--- src/rtl/lsq_pkg.sv ---
// lsq_pkg: shared types and helpers for the load/store memory scheduler.
package lsq_pkg;

  localparam int XLEN = 32;

  // Scheduler FSM states.
  typedef enum logic [1:0] {
    S_IDLE    = 2'd0,
    S_REQ_LD  = 2'd1,
    S_REQ_ST  = 2'd2,
    S_WAIT_LD = 2'd3
  } sched_state_t;

  // One retired store waiting for commit.
  typedef struct packed {
    logic [XLEN-1:0] addr;
    logic [XLEN-1:0] data;
    logic            is_byte;
  } st_entry_t;

  // Shape returned memory data into the load result: whole word for LW,
  // sign-extended addressed byte for LB.
  function automatic logic [XLEN-1:0] load_extend(input logic [XLEN-1:0] rdata,
                                                  input logic [1:0]      offs,
                                                  input logic            is_byte);
    logic [7:0] b;
    b = rdata[{offs, 3'b000} +: 8];
    if (is_byte) begin
      return {{(XLEN-8){b[7]}}, b};
    end
    return rdata;
  endfunction

endpackage

--- src/rtl/store_commit_buffer.sv ---
// store_commit_buffer: in-order FIFO of retired stores with two push ports
// and one pop port. Per-entry valid/word-address vectors feed the load
// hazard compare in the scheduler.
module store_commit_buffer
  import lsq_pkg::*;
#(
  parameter int DEPTH = 4
) (
  input  logic                            clk,
  input  logic                            rst,
  input  logic                            push1,
  input  st_entry_t                       push1_entry,
  input  logic                            push2,
  input  st_entry_t                       push2_entry,
  input  logic                            pop,
  output st_entry_t                       head,
  output logic [$clog2(DEPTH):0]          count,
  output logic                            full,
  output logic                            empty,
  output logic [DEPTH-1:0]                ent_valid,
  output logic [DEPTH-1:0][XLEN-3:0]      ent_waddr
);

  localparam int PW = $clog2(DEPTH);
  localparam int CW = PW + 1;

  st_entry_t     entries_q [DEPTH];
  st_entry_t     entries_d [DEPTH];
  logic [PW-1:0] wr_ptr_q, wr_ptr_d;
  logic [PW-1:0] rd_ptr_q, rd_ptr_d;
  logic [CW-1:0] count_q, count_d;

  logic          accept;
  logic          do_push1, do_push2, do_pop;
  logic [PW-1:0] wr_slot2;

  // Pushes are only taken when two slots are free, so a dual retire never
  // has to be split; anything offered without room is dropped.
  assign accept   = (count_q <= CW'(DEPTH - 2));
  assign full     = (count_q == CW'(DEPTH));
  assign empty    = (count_q == '0);
  assign do_push1 = push1 && accept;
  assign do_push2 = push2 && accept;
  assign do_pop   = pop && !empty;
  assign wr_slot2 = do_push1 ? wr_ptr_q + PW'(1) : wr_ptr_q;

  assign head  = entries_q[rd_ptr_q];
  assign count = count_q;

  // Next-state for storage, pointers and occupancy (port 1 ahead of port 2).
  always_comb begin
    entries_d = entries_q;
    if (do_push1) begin
      entries_d[wr_ptr_q] = push1_entry;
    end
    if (do_push2) begin
      entries_d[wr_slot2] = push2_entry;
    end
    wr_ptr_d = wr_ptr_q + PW'(do_push1) + PW'(do_push2);
    rd_ptr_d = rd_ptr_q + PW'(do_pop);
    count_d  = count_q + CW'(do_push1) + CW'(do_push2) - CW'(do_pop);
  end

  // Register FIFO state.
  always_ff @(posedge clk) begin
    if (rst) begin
      entries_q <= '{default: '0};
      wr_ptr_q  <= '0;
      rd_ptr_q  <= '0;
      count_q   <= '0;
    end else begin
      entries_q <= entries_d;
      wr_ptr_q  <= wr_ptr_d;
      rd_ptr_q  <= rd_ptr_d;
      count_q   <= count_d;
    end
  end

  // Slot gi is live when its distance from the read pointer is below count.
  for (genvar gi = 0; gi < DEPTH; gi++) begin : g_ent
    logic [PW-1:0] offs;
    assign offs          = PW'(gi) - rd_ptr_q;
    assign ent_valid[gi] = ({1'b0, offs} < count_q);
    assign ent_waddr[gi] = entries_q[gi].addr[XLEN-1:2];
  end

endmodule

--- src/rtl/lsq_mem_scheduler.sv ---
// lsq_mem_scheduler: arbitrates the single data-memory port between LSQ
// loads and retired stores held in the commit buffer, with a load-over-store
// hazard check and a bound on how long stores can be starved by loads.
module lsq_mem_scheduler
  import lsq_pkg::*;
#(
  parameter int XLEN       = 32,
  parameter int SB_DEPTH   = 4,
  parameter int STARVE_MAX = 8
) (
  input  logic            clk,
  input  logic            rst,
  input  logic            ld_valid,
  output logic            ld_ready,
  input  logic [XLEN-1:0] ld_pc,
  input  logic [XLEN-1:0] ld_addr,
  input  logic            ld_byte,
  input  logic            st_valid1,
  input  logic [XLEN-1:0] st_addr1,
  input  logic [XLEN-1:0] st_data1,
  input  logic            st_byte1,
  input  logic            st_valid2,
  input  logic [XLEN-1:0] st_addr2,
  input  logic [XLEN-1:0] st_data2,
  input  logic            st_byte2,
  output logic            st_ready,
  output logic            mem_req,
  output logic            mem_we,
  output logic [XLEN-1:0] mem_addr,
  output logic [XLEN-1:0] mem_wdata,
  output logic            mem_byte,
  input  logic            mem_gnt,
  input  logic            mem_rvalid,
  input  logic [XLEN-1:0] mem_rdata,
  output logic            ld_done,
  output logic [XLEN-1:0] ld_done_pc,
  output logic [XLEN-1:0] ld_done_data,
  output logic            sb_empty
);

  localparam int CW  = $clog2(SB_DEPTH) + 1;
  localparam int SWW = $clog2(STARVE_MAX + 1);

  st_entry_t                    st_entry1, st_entry2, sb_head;
  logic [CW-1:0]                sb_count;
  logic                         sb_full, sb_is_empty;
  logic [SB_DEPTH-1:0]          sb_valid;
  logic [SB_DEPTH-1:0][XLEN-3:0] sb_waddr;
  logic [SB_DEPTH-1:0]          ld_match;
  logic                         hazard, starve, block_ld, go_st;

  sched_state_t    state_q, state_d;
  logic [SWW-1:0]  store_wait_q, store_wait_d;
  logic            mem_req_q, mem_req_d;
  logic            mem_we_q, mem_we_d;
  logic [XLEN-1:0] mem_addr_q, mem_addr_d;
  logic [XLEN-1:0] mem_wdata_q, mem_wdata_d;
  logic            mem_byte_q, mem_byte_d;
  logic [XLEN-1:0] ld_pc_q, ld_pc_d;
  logic            ld_done_q, ld_done_d;
  logic [XLEN-1:0] ld_done_pc_q, ld_done_pc_d;
  logic [XLEN-1:0] ld_done_data_q, ld_done_data_d;

  assign st_entry1 = '{addr: st_addr1, data: st_data1, is_byte: st_byte1};
  assign st_entry2 = '{addr: st_addr2, data: st_data2, is_byte: st_byte2};

  store_commit_buffer #(
    .DEPTH(SB_DEPTH)
  ) u_sb (
    .clk        (clk),
    .rst        (rst),
    .push1      (st_valid1),
    .push1_entry(st_entry1),
    .push2      (st_valid2),
    .push2_entry(st_entry2),
    .pop        (go_st),
    .head       (sb_head),
    .count      (sb_count),
    .full       (sb_full),
    .empty      (sb_is_empty),
    .ent_valid  (sb_valid),
    .ent_waddr  (sb_waddr)
  );

  // A load may not bypass a buffered store to the same word.
  for (genvar gi = 0; gi < SB_DEPTH; gi++) begin : g_hazard
    assign ld_match[gi] = sb_valid[gi] && (sb_waddr[gi] == ld_addr[XLEN-1:2]);
  end

  assign hazard   = ld_valid && (|ld_match);
  assign starve   = (store_wait_q == SWW'(STARVE_MAX)) && !sb_is_empty;
  assign block_ld = sb_full || hazard || starve;
  assign ld_ready = (state_q == S_IDLE) && ld_valid && !block_ld;
  // Every reason to pick a store implies the buffer holds at least one entry.
  assign go_st    = (state_q == S_IDLE) && (block_ld || (!ld_valid && !sb_is_empty));

  assign st_ready     = (sb_count <= CW'(SB_DEPTH - 2));
  assign sb_empty     = sb_is_empty;
  assign mem_req      = mem_req_q;
  assign mem_we       = mem_we_q;
  assign mem_addr     = mem_addr_q;
  assign mem_wdata    = mem_wdata_q;
  assign mem_byte     = mem_byte_q;
  assign ld_done      = ld_done_q;
  assign ld_done_pc   = ld_done_pc_q;
  assign ld_done_data = ld_done_data_q;

  // FSM next-state and registered request/response outputs.
  always_comb begin
    state_d        = state_q;
    store_wait_d   = store_wait_q;
    mem_req_d      = mem_req_q;
    mem_we_d       = mem_we_q;
    mem_addr_d     = mem_addr_q;
    mem_wdata_d    = mem_wdata_q;
    mem_byte_d     = mem_byte_q;
    ld_pc_d        = ld_pc_q;
    ld_done_d      = 1'b0;
    ld_done_pc_d   = ld_done_pc_q;
    ld_done_data_d = ld_done_data_q;
    unique case (state_q)
      S_IDLE: begin
        if (go_st) begin
          state_d      = S_REQ_ST;
          store_wait_d = '0;
          mem_req_d    = 1'b1;
          mem_we_d     = 1'b1;
          mem_addr_d   = sb_head.addr;
          mem_wdata_d  = sb_head.data;
          mem_byte_d   = sb_head.is_byte;
        end else if (ld_ready) begin
          state_d     = S_REQ_LD;
          mem_req_d   = 1'b1;
          mem_we_d    = 1'b0;
          mem_addr_d  = ld_addr;
          mem_wdata_d = '0;
          mem_byte_d  = ld_byte;
          ld_pc_d     = ld_pc;
          if (!sb_is_empty && (store_wait_q != SWW'(STARVE_MAX))) begin
            store_wait_d = store_wait_q + SWW'(1);
          end
        end
      end
      S_REQ_LD: begin
        if (mem_gnt) begin
          state_d   = S_WAIT_LD;
          mem_req_d = 1'b0;
        end
      end
      S_REQ_ST: begin
        if (mem_gnt) begin
          state_d   = S_IDLE;
          mem_req_d = 1'b0;
          mem_we_d  = 1'b0;
        end
      end
      S_WAIT_LD: begin
        if (mem_rvalid) begin
          state_d        = S_IDLE;
          ld_done_d      = 1'b1;
          ld_done_pc_d   = ld_pc_q;
          ld_done_data_d = load_extend(mem_rdata, mem_addr_q[1:0], mem_byte_q);
        end
      end
      default: state_d = S_IDLE;
    endcase
  end

  // Scheduler state register; reset abandons any request in flight.
  always_ff @(posedge clk) begin
    if (rst) begin
      state_q        <= S_IDLE;
      store_wait_q   <= '0;
      mem_req_q      <= 1'b0;
      mem_we_q       <= 1'b0;
      mem_addr_q     <= '0;
      mem_wdata_q    <= '0;
      mem_byte_q     <= 1'b0;
      ld_pc_q        <= '0;
      ld_done_q      <= 1'b0;
      ld_done_pc_q   <= '0;
      ld_done_data_q <= '0;
    end else begin
      state_q        <= state_d;
      store_wait_q   <= store_wait_d;
      mem_req_q      <= mem_req_d;
      mem_we_q       <= mem_we_d;
      mem_addr_q     <= mem_addr_d;
      mem_wdata_q    <= mem_wdata_d;
      mem_byte_q     <= mem_byte_d;
      ld_pc_q        <= ld_pc_d;
      ld_done_q      <= ld_done_d;
      ld_done_pc_q   <= ld_done_pc_d;
      ld_done_data_q <= ld_done_data_d;
    end
  end

endmodule
--- config.mk ---
export PLATFORM = ihp-sg13g2
export DESIGN_NAME = lsq_mem_scheduler
export DESIGN_NICKNAME = d
export VERILOG_FILES = /design/src/rtl/lsq_pkg.sv /design/src/rtl/store_commit_buffer.sv /design/src/rtl/lsq_mem_scheduler.sv
export SDC_FILE = /design/constraint.sdc
export NUM_CORES = 1
export LEC_CHECK = 0
export ABC_AREA = 0
export ABC_CLOCK_PERIOD_IN_PS = 1700
export BUFFER_PORTS_ARGS = -buffer_cell sg13g2_buf_2
export CAP_MARGIN = 20
export CELL_PAD_IN_SITES_DETAIL_PLACEMENT = 1
export CELL_PAD_IN_SITES_GLOBAL_PLACEMENT = 2
export CORE_MARGIN = 24
export CORE_UTILIZATION = 36
export CTS_BUF_LIST = sg13g2_buf_4 sg13g2_buf_8 sg13g2_buf_16
export DETAILED_ROUTE_END_ITERATION = 12
export MAX_ROUTING_LAYER = Metal4
export PLACE_DENSITY_LB_ADDON = 0.25
export SYNTH_ARGS = -nofsm -noshare
export SYNTH_HDL_FRONTEND = slang
export SYNTH_SLANG_ARGS = --single-unit
--- constraint.sdc ---
create_clock -name clk -period 1.7 [get_ports clk]
set_input_delay 0.34 -clock clk [delete_from_list [all_inputs] [get_ports clk]]
set_output_delay 0.34 -clock clk [all_outputs]
set_load 0.03 [all_outputs]
[Word-level counts from Yosys, hierarchy flattened]
Index checks and enable logic that the tools add are counted.
Storage, ports and cells
  register bits after elaboration: 437
  input bits: 234
  output and inout port bits: 135
  word-level logic and storage cells: 147
Cells by class
  shifts and indexed selects: 1
  $lt $le $gt $ge: 10
  add/subtract/negate cells: 12
  reduce and logical (&&, ||, !) cells: 38
  equal/unequal tests: 15
  multiplexer cells: 40
  bitwise operators: 5
Operator list (count)
  260-bit bitwise mux: 2
  260-bit 2-to-1 mux: 2
  65-bit demux with 2-bit select: 2
  65-bit 2-to-1 mux: 4
  32-bit 2-to-1 mux: 6
  65-bit binary-select mux with 2-bit select: 1
  30-bit equality test: 4
  32-bit by 6-bit variable part select with 8-bit output: 1
  1-bit logical AND: 16
  2-bit by 3-bit < comparator with 1-bit output: 4
  2-bit 2-to-1 mux: 6
  4-bit 2-to-1 mux: 3
  3-bit AND reduction: 4
  1-bit 2-to-1 mux: 11
  3-bit greater-or-equal comparator, second input constant: 3
  2-bit inverter with 3-bit output: 3
  2-bit case mux with 4 select lines: 1
  2-bit nonzero test: 4
  2-bit by 1-bit adder with 2-bit output: 3
  3-bit by 1-bit adder with 3-bit output: 2
  3-bit by 1-bit < comparator with 1-bit output, second input constant: 2
  2-bit != test, second input constant: 3
  4-bit by 1-bit adder with 4-bit output, second input constant: 1
  2-bit equality test, second input constant: 2
  other kinds (21): 31

[Longest topological paths before layout]
Gate-level depths: netlist of run 1.
  depth after elaboration: 12
  mapped depth: 15
  mapped depth without buffers: 10

[Cells and area by module]
From an unflattened synthesis of run 1, not the netlist that was laid out.
Unflattened totals
  cells, all modules: 2584
  area total of the unflattened synthesis: 46880.2 um2
Modules (own cells, without submodules)
  store_commit_buffer: times used 1, area an instance 28912.3 um2, cells an instance 1574, sequential area each 13080.0 um2
  lsq_mem_scheduler: times used 1, area an instance 17968.0 um2, cells an instance 1010, sequential area each 8328.1 um2

[Worst setup path before layout of run 1]
No wires, ideal clock.
  kind: input -> output
  from: input ld_addr[27]
  to: output ld_ready
  stages: 11
  data required time: 1.360 ns
  arrival time: 1.442 ns
  setup slack: -0.082 ns
  path buffers: 4
  cells stage by stage: buf_8 xor2_1 nor4_2 nand4_1 nor4_2 nor3_2 nand3_1 buf_8 inv_16 buf_16 buf_16
On the way
  longest elaborated chain between the ends: 8
  elaborated cells on any way between the ends: 14
  classes of those cells: eq/ne (4); reduce/logical (10)
RTL lines
  start, declared: RTL line lsq_mem_scheduler.sv:16  | input logic [XLEN-1:0] ld_addr,
  30-bit equality test: RTL line lsq_mem_scheduler.sv:87  | assign ld_match[gi] = sb_valid[gi] && (sb_waddr[gi] == ld_addr[XLEN-1:2]);
  1-bit logical AND: RTL line lsq_mem_scheduler.sv:87
  4-bit OR reduction *: RTL line lsq_mem_scheduler.sv:90  | assign hazard = ld_valid && (|ld_match);
  1-bit logical AND *: RTL line lsq_mem_scheduler.sv:90
  1-bit logical OR * (2 in series): RTL line lsq_mem_scheduler.sv:92  | assign block_ld = sb_full || hazard || starve;
  1-bit logical NOT *: RTL line lsq_mem_scheduler.sv:93  | assign ld_ready = (state_q == S_IDLE) && ld_valid && !block_ld;
  1-bit logical AND *: RTL line lsq_mem_scheduler.sv:93
  end, declared: RTL line lsq_mem_scheduler.sv:14  | output logic ld_ready,
Mark *: on every way between the ends. The rest lies on a longest branch, timed or not.

[Worst setup path after layout of run 1]
  from: register u_sb.count_q[0] (netlist: u_sb.count[0])
  to: output ld_ready
On the way
  longest elaborated chain between the ends: 8
  elaborated cells on any way between the ends: 18
  classes of those cells: order compare (4); eq/ne (1); reduce/logical (13)
RTL lines
  start, declared: RTL line store_commit_buffer.sv:31  | logic [CW-1:0] count_q, count_d;
  start signal, assigned: RTL line store_commit_buffer.sv:75  | count_q <= count_d;
  2-bit by 3-bit < comparator with 1-bit output: RTL line store_commit_buffer.sv:83  | assign ent_valid[gi] = ({1'b0, offs} < count_q);
  1-bit logical AND: RTL line lsq_mem_scheduler.sv:87
  4-bit OR reduction: RTL line lsq_mem_scheduler.sv:90
  1-bit logical AND: RTL line lsq_mem_scheduler.sv:90
  1-bit logical OR: RTL line lsq_mem_scheduler.sv:92
  1-bit logical OR *: RTL line lsq_mem_scheduler.sv:92
  1-bit logical NOT *: RTL line lsq_mem_scheduler.sv:93
  1-bit logical AND *: RTL line lsq_mem_scheduler.sv:93
Marked as above.

==> impl_results.md, run 1 <==
- R2R Path Start: u_sb.count[0]
- Rows: 92
- First-pass GRT wire length: about 200000 microns
- DP Cell Count: about 3500
- Number of global-route vias before repair: about 24000
- Initial antenna violation count: 0
- Max Clock Freq: approximately 0.49 GHz
- Psw: between 10 and 15 mW
- Hold endpoint: ld_pc_q[21]
- Int Pwr: around 28 mW
- Pre-antenna DRT Iters: 5
- Critical path type: reg2out
- FF+latch count, synth: around 440
- Drt drc: 0
- Boundary pin count: 369
- RePlAce Congestion: 0.7209
- Gate Count Post-Synth: 2465
- Register-to-register setup slack: -0.35 ns
- Crit path launch type: flip-flop
- Switching share of total power: 0.2733
- H-tree lvl count: 3
- RSZ-0062 raised after global routing: true
- Die Span Y: 399.6 microns
- Reg2reg path depth: 17
- Logic pwr share: 0.318
- Crit end category: output port
- Nets: between 3000 and 4000
- Post-synth top area cell: dfrbpq_1
- Synth cell types: 40
- Clk buf depth: 3
- GRT Overall Usage: 0.1489
- Rel. slew slack: 0.8220
- Final cell count without fillers: ~3600
- Final min period: 2.058 ns
- # clock sinks: 437
- Die area: roughly 0.16 sq mm
- Max-fanout violation count: 0
- Synth top area share: 0.4811
- Clock Latency Late Sink: 0.30 ns
- Final slew viol count: 0
- CP required: 1.36 ns
- Final TNS setup: -24.92 ns
- CP max FO: 4
- Final hold viol count: 0
- WL/cell: about 38 microns
- Clk pwr share: 0.226
- Syn_area_per_cell: about 18 sq um
- Share of layout cells above drive strength 1: 0.2210
- Post-Syn Area: about 0.045 sq mm
- # diodes: 0
- Static Leak: roughly 4000 nW
- Final period util: 1.210
- Register area share after synthesis: 0.4811
- Max VDD drop: approximately 23 mV
- Core area: between 0.1 and 0.15 sq mm
- Vias per Instance: 6.008
- Hold_sp: ld_pc[21]
- Final worst slack: -0.3578 ns
- Most common cell after layout, fill and taps aside: buf_2
- Finished Core Util: 0.4657
- Slew @ Worst Pin: 0.4462 ns
- Failing checks: setup timing
- Hold Path Class: in2reg
- Seq pwr share: 0.456
- HPWL Detailed: roughly 110000 microns
- Total power: approximately 39 mW
- Aggregate routed wire length: approximately 140000 microns
- Via count: 21640
- Setup violations, final: 110
- Worst R2R End: mem_addr[21]
- Root buffer cell: buf_16
- Grt total ovfl: 0
- Synth top area cells: dfrbpq_1, mux4_1, mux2_1, a21oi_1, nor2_1
- Chip Width: ~400 microns
- Antenna-violating nets left: 0
- Initial Util: 0.3642
- Area growth, synth to finish: 27.88%
- Synth warnings: 1
- PwrDens: between 600 and 700 mW/mm^2
- Port bufs: approximately 370
- Most frequent cells in the layout: buf_2, tiehi, dfrbpq_1, nor2_1, buf_1
- Clock transition at path regs: around 0.03 ns
- Metal3 routed WL: 64050 microns
- Metal2 wire length: 70150 microns
- Clock skew: roughly 0.0089 ns
- DR iter-0 viols: approximately 1100
- Largest net degree at the start of global routing: 9
- Count of max-cap constraint violations: 0
- Tap cell count: 0
- Hold Path Depth: 3
- Outcome: complete, but fails checks
- Crit path arrival time: approximately 1.7 ns
- Num CTS Buffers: 64
- Metal4 WL: 2723 microns
- TritonCTS clock tree: done
## layout make-up
class	count	area (sq um)
fill	8298	65280
timing repair buffer	887	9310
clock buffer	66	2972
multi-input combinational	1752	19880
inverter	22	161.5
tie	437	3172
sequential	437	21410
## worst max path at each step
stage                        startpoint      endpoint  slack (ns)  cells after the start
floorplan                    ld_addr[8]      ld_ready       -0.06                     11
global placement            ld_addr[31]  mem_addr[21]       -0.47                     12
detailed placement          ld_addr[22]  mem_addr[21]       -0.47                     14
CTS                 u_sb.ent_waddr[119]      ld_ready       -0.35                     10
global route        u_sb.ent_waddr[119]      ld_ready       -0.52                     10
finish                    u_sb.count[0]      ld_ready       -0.36                     12
## Yosys cell counts (all sizes together)
cell type	count
or2	1
nor3	143
nand2	313
a22oi	196
a221oi	11
nor2b	1
mux2	135
and3	4
xnor2	33
o21ai	49
buf	253
tiehi	1
dfrbpq	437
a21oi	301
nor4	27
and2	4
or3	3
or4	1
nand3	13
mux4	66
a21o	2
nand3b	7
nand4	12
nor2	323
xor2	93
nand2b	14
inv	22
## layer usage
metal | GRT usage | vias up | part of all wire
Metal1 | - | 10930 | -
Metal2 | 0.2553 | 10360 | 0.51
Metal3 | 0.1817 | 341 | 0.47
Metal4 | 0.001753 | 0 | 0.020
Metal5 | - | - | 0
## critical path, stage by stage (launching register included)
cell      delay [ns]
dfrbpq_2        0.20
buf_1           0.07
or3_1           0.14
inv_8           0.05
nor4_2          0.20
nand4_1         0.20
nor2b_1         0.10
a221oi_1        0.09
buf_2           0.10
nand3_1         0.06
buf_8           0.10
inv_16          0.03
buf_16          0.07
## power groups by stage
| stage | registers [mW] | logic [mW] | clock network (mW) |
|---|---|---|---|
| after CTS | 17.7 | 12.0 | 8.91 |
| after detailed placement | 17.9 | 11.6 | 0 |
| after global placement | 17.8 | 11.4 | 0 |
| after global routing | 17.9 | 13.3 | 9.31 |
| final | 17.7 | 12.4 | 8.81 |
| after floorplan | 17.7 | 7.41 | 0 |
## kinds of logic after synthesis
group,after synthesis,share of synthesized area
muxes,201,0.1116
and+or+nand+nor,866,0.1621
DFF,437,0.4811
xor gates and xnor gates,126,0.04110
other,1,0.0001631
AOI/OAI and AO/OA,559,0.1272
buffers and inverters,275,0.07670
## registers in the layout, summed over array words and instances (netlist names), 3 cells and up
name            cells
u_sb.entries_q    140
u_sb.ent_waddr    120
ld_done_data       32
ld_done_pc         32
ld_pc_q            32
mem_addr           32
mem_wdata          32
store_wait_q        4
u_sb.count          3
## stage by stage
| stage | area, sq um | hold WS [ns] | worst slack, ns |
|---|---|---|---|
| after global placement | 52690 | 0.2815 | -0.4687 |
| final | 56910 | 0.2135 | -0.3578 |
| after CTS | 56290 | 0.1406 | -0.3526 |
| after global routing | 56910 | 0.1488 | -0.5199 |
| after detailed placement | 52700 | 0.2849 | -0.4695 |
| after floorplan | 47720 | 0.2733 | -0.05949 |
## repair_timing
item	4_1_cts	5_1_grt
pin swaps	85	41
hold buffers	0	0
endpoints found under the setup margin	253	204
resized for setup	54	75
setup buffers	34	30
Note: power is estimated with default switching activity, not from simulation.
==> run 2, diff against run 1 <==
==> constraint.sdc (replaced) <==
create_clock -name clk -period 1.7 [get_ports clk]
set_input_delay 0.085 -clock clk [delete_from_list [all_inputs] [get_ports clk]]
set_output_delay 0.085 -clock clk [all_outputs]
set_load 0.03 [all_outputs]
==> impl_results.md, run 2 (synthesis gave the netlist of run 1 again) <==
- Failing checks: setup timing
- Crit end category: flip-flop
- Final cell count without fillers: 3843
- Slew @ Worst Pin: roughly 0.42 ns
- Static Leak: around 3900 nW
- GRT Overall Usage: 0.1532
- Most common cell after layout, fill and taps aside: buf_2
- Number of global-route vias before repair: about 25000
- DR iter-0 viols: approximately 1000
- Crit path launch type: flip-flop
- Dpl ws: -0.2203 ns
- RSZ-0062 raised after global routing: true
- CP max FO: 8
- Nets: 4077
- HPWL Detailed: between 100000 and 150000 microns
- Drt drc: 0
- Grt total ovfl: 0
- Port bufs: approximately 370
- Aggregate routed wire length: 139500 microns
- Max-fanout violation count: 0
- Clock skew: 0.006900 ns
- Rows: 92
- # diodes: 0
- Largest net degree at the start of global routing: 9
- RePlAce Congestion: about 0.72
- Die area: ~0.16 sq mm
- Metal4 WL: 3195 microns
- Clock transition at path regs: around 0.030 ns
- Pre-antenna DRT Iters: 5
- Placed instance area: 0.05328 sq mm
- Via count: approximately 23000
- DP Cell Count: between 3000 and 4000
- Tap cell count: 0
- Total power: approximately 40 mW
- CP required: ~1.9 ns
- Share of layout cells above drive strength 1: 0.2123
- Root buffer cell: buf_16
- Count of max-cap constraint violations: 0
- # clock sinks: approximately 440
- Antenna-violating nets left: 0
- Setup violations, final: ~110
- H-tree lvl count: 3
- Num CTS Buffers: 64
- PwrDens: 653.8 mW/mm^2
- Boundary pin count: 369
- Hold Path Class: in2reg
- Chip Width: approximately 400 microns
- Core area: 0.1222 sq mm
- WL/cell: between 30 and 40 microns
- Metal3 routed WL: around 64000 microns
- TritonCTS clock tree: done
- Rel. slew slack: 0.8306
- Clk buf depth: 3
- Metal2 wire length: roughly 73000 microns
- Max VDD drop: approximately 13 mV
- Initial Util: 0.3642
- Final period util: 1.130
- Most frequent cells in the layout: buf_2, tiehi, dfrbpq_1, buf_1, nor2_1
- Final min period: between 1.5 and 2 ns
- Initial antenna violation count: 0
- Design Area, Final: about 0.060 sq mm
- First-pass GRT wire length: 202700 microns
- Outcome: complete, but fails checks
- Final worst slack: -0.2208 ns
- Hold_ws: around 0.058 ns
- Crit path arrival time: between 2 and 2.5 ns
- Max Clock Freq: between 0.5 and 0.6 GHz
- Final slew viol count: 0
- Clock Latency Late Sink: ~0.30 ns
- Area growth, synth to finish: 35.58%
- Critical path type: reg2reg
- Final TNS setup: -12.57 ns
- Die Span Y: about 400 microns
- Finished Core Util: 0.4938
- Most flops, register: u_sb.entries_q
- Number of flip-flops in the largest register: 140
- Final hold viol count: 0
- Vias per Instance: between 5 and 6
-- run 2: changes by cell type in the layout (fill, tap and decap cells not counted), moves of 2 or more --
cell	change
buf_16	-2
buf_2	+8
buf_8	+7
nor3_2	+2
dlygate4sd3_1	+178
dfrbpq_1	-10
a21oi_1	+3
nor3_1	-2
dfrbpq_2	+10
a21oi_2	-3
buf_1	+52
-- run 2: path summary, 6_finish.rpt --
| kind | from | end | slack, ns | depth (start not counted) |
|---|---|---|---|---|
| setup / recovery | u_sb.ent_waddr[112] | mem_addr[16] | -0.22 | 15 |
| hold / removal | st_addr1[30] | u_sb.ent_waddr[118] | 0.06 | 3 |
| setup reg to reg | u_sb.ent_waddr[112] | mem_addr[16] | -0.22 | 15 |
| hold reg to reg | u_sb.entries_q[29] | u_sb.entries_q[29] | 0.29 | 2 |
-- run 2: what timing repair did --
action,4_1_cts,5_1_grt
resized for setup,56,74
hold endpoints to repair,304,0
hold buffers,178,0
setup buffers,44,22
setup endpoints to repair,220,305
pin swaps,49,78
-- run 2: final cells by class --
class | instances | area [sq um]
Clock buffer | 66 | 2972
Timing Repair Buffer | 1129 | 12730
Tie cell | 437 | 3172
Multi-Input combinational cell | 1752 | 19870
Sequential cell | 437 | 21430
Fill cell | 8150 | 61850
Inverter | 22 | 161.5
-- run 2: where the power goes --
| group | total [mW] | internal, mW | switching [mW] |
|---|---|---|---|
| registers | 17.6 | 16.7 | 0.879 |
| logic | 13.0 | 6.36 | 6.67 |
| clock network | 8.81 | 5.60 | 3.21 |
-- run 2: layer usage --
layer   up-vias  part of all wire  GRT usage
Metal3      371              0.46     0.1822
Metal2    10760              0.52     0.2684
Metal1    11410                 -          -
Metal5        -                 0          -
Metal4        0             0.023   0.001779
-- run 2: worst max-delay path: stages, from the launching register on --
cell      delay, ns
dfrbpq_2       0.19
xor2_1         0.21
buf_8          0.13
nor3_2         0.03
nand3_1        0.08
nor2_1         0.05
a221oi_1       0.20
nand3_1        0.16
buf_8          0.13
inv_16         0.03
buf_1          0.10
buf_16         0.11
buf_4          0.11
buf_1          0.09
a22oi_1        0.07
a21oi_1        0.09
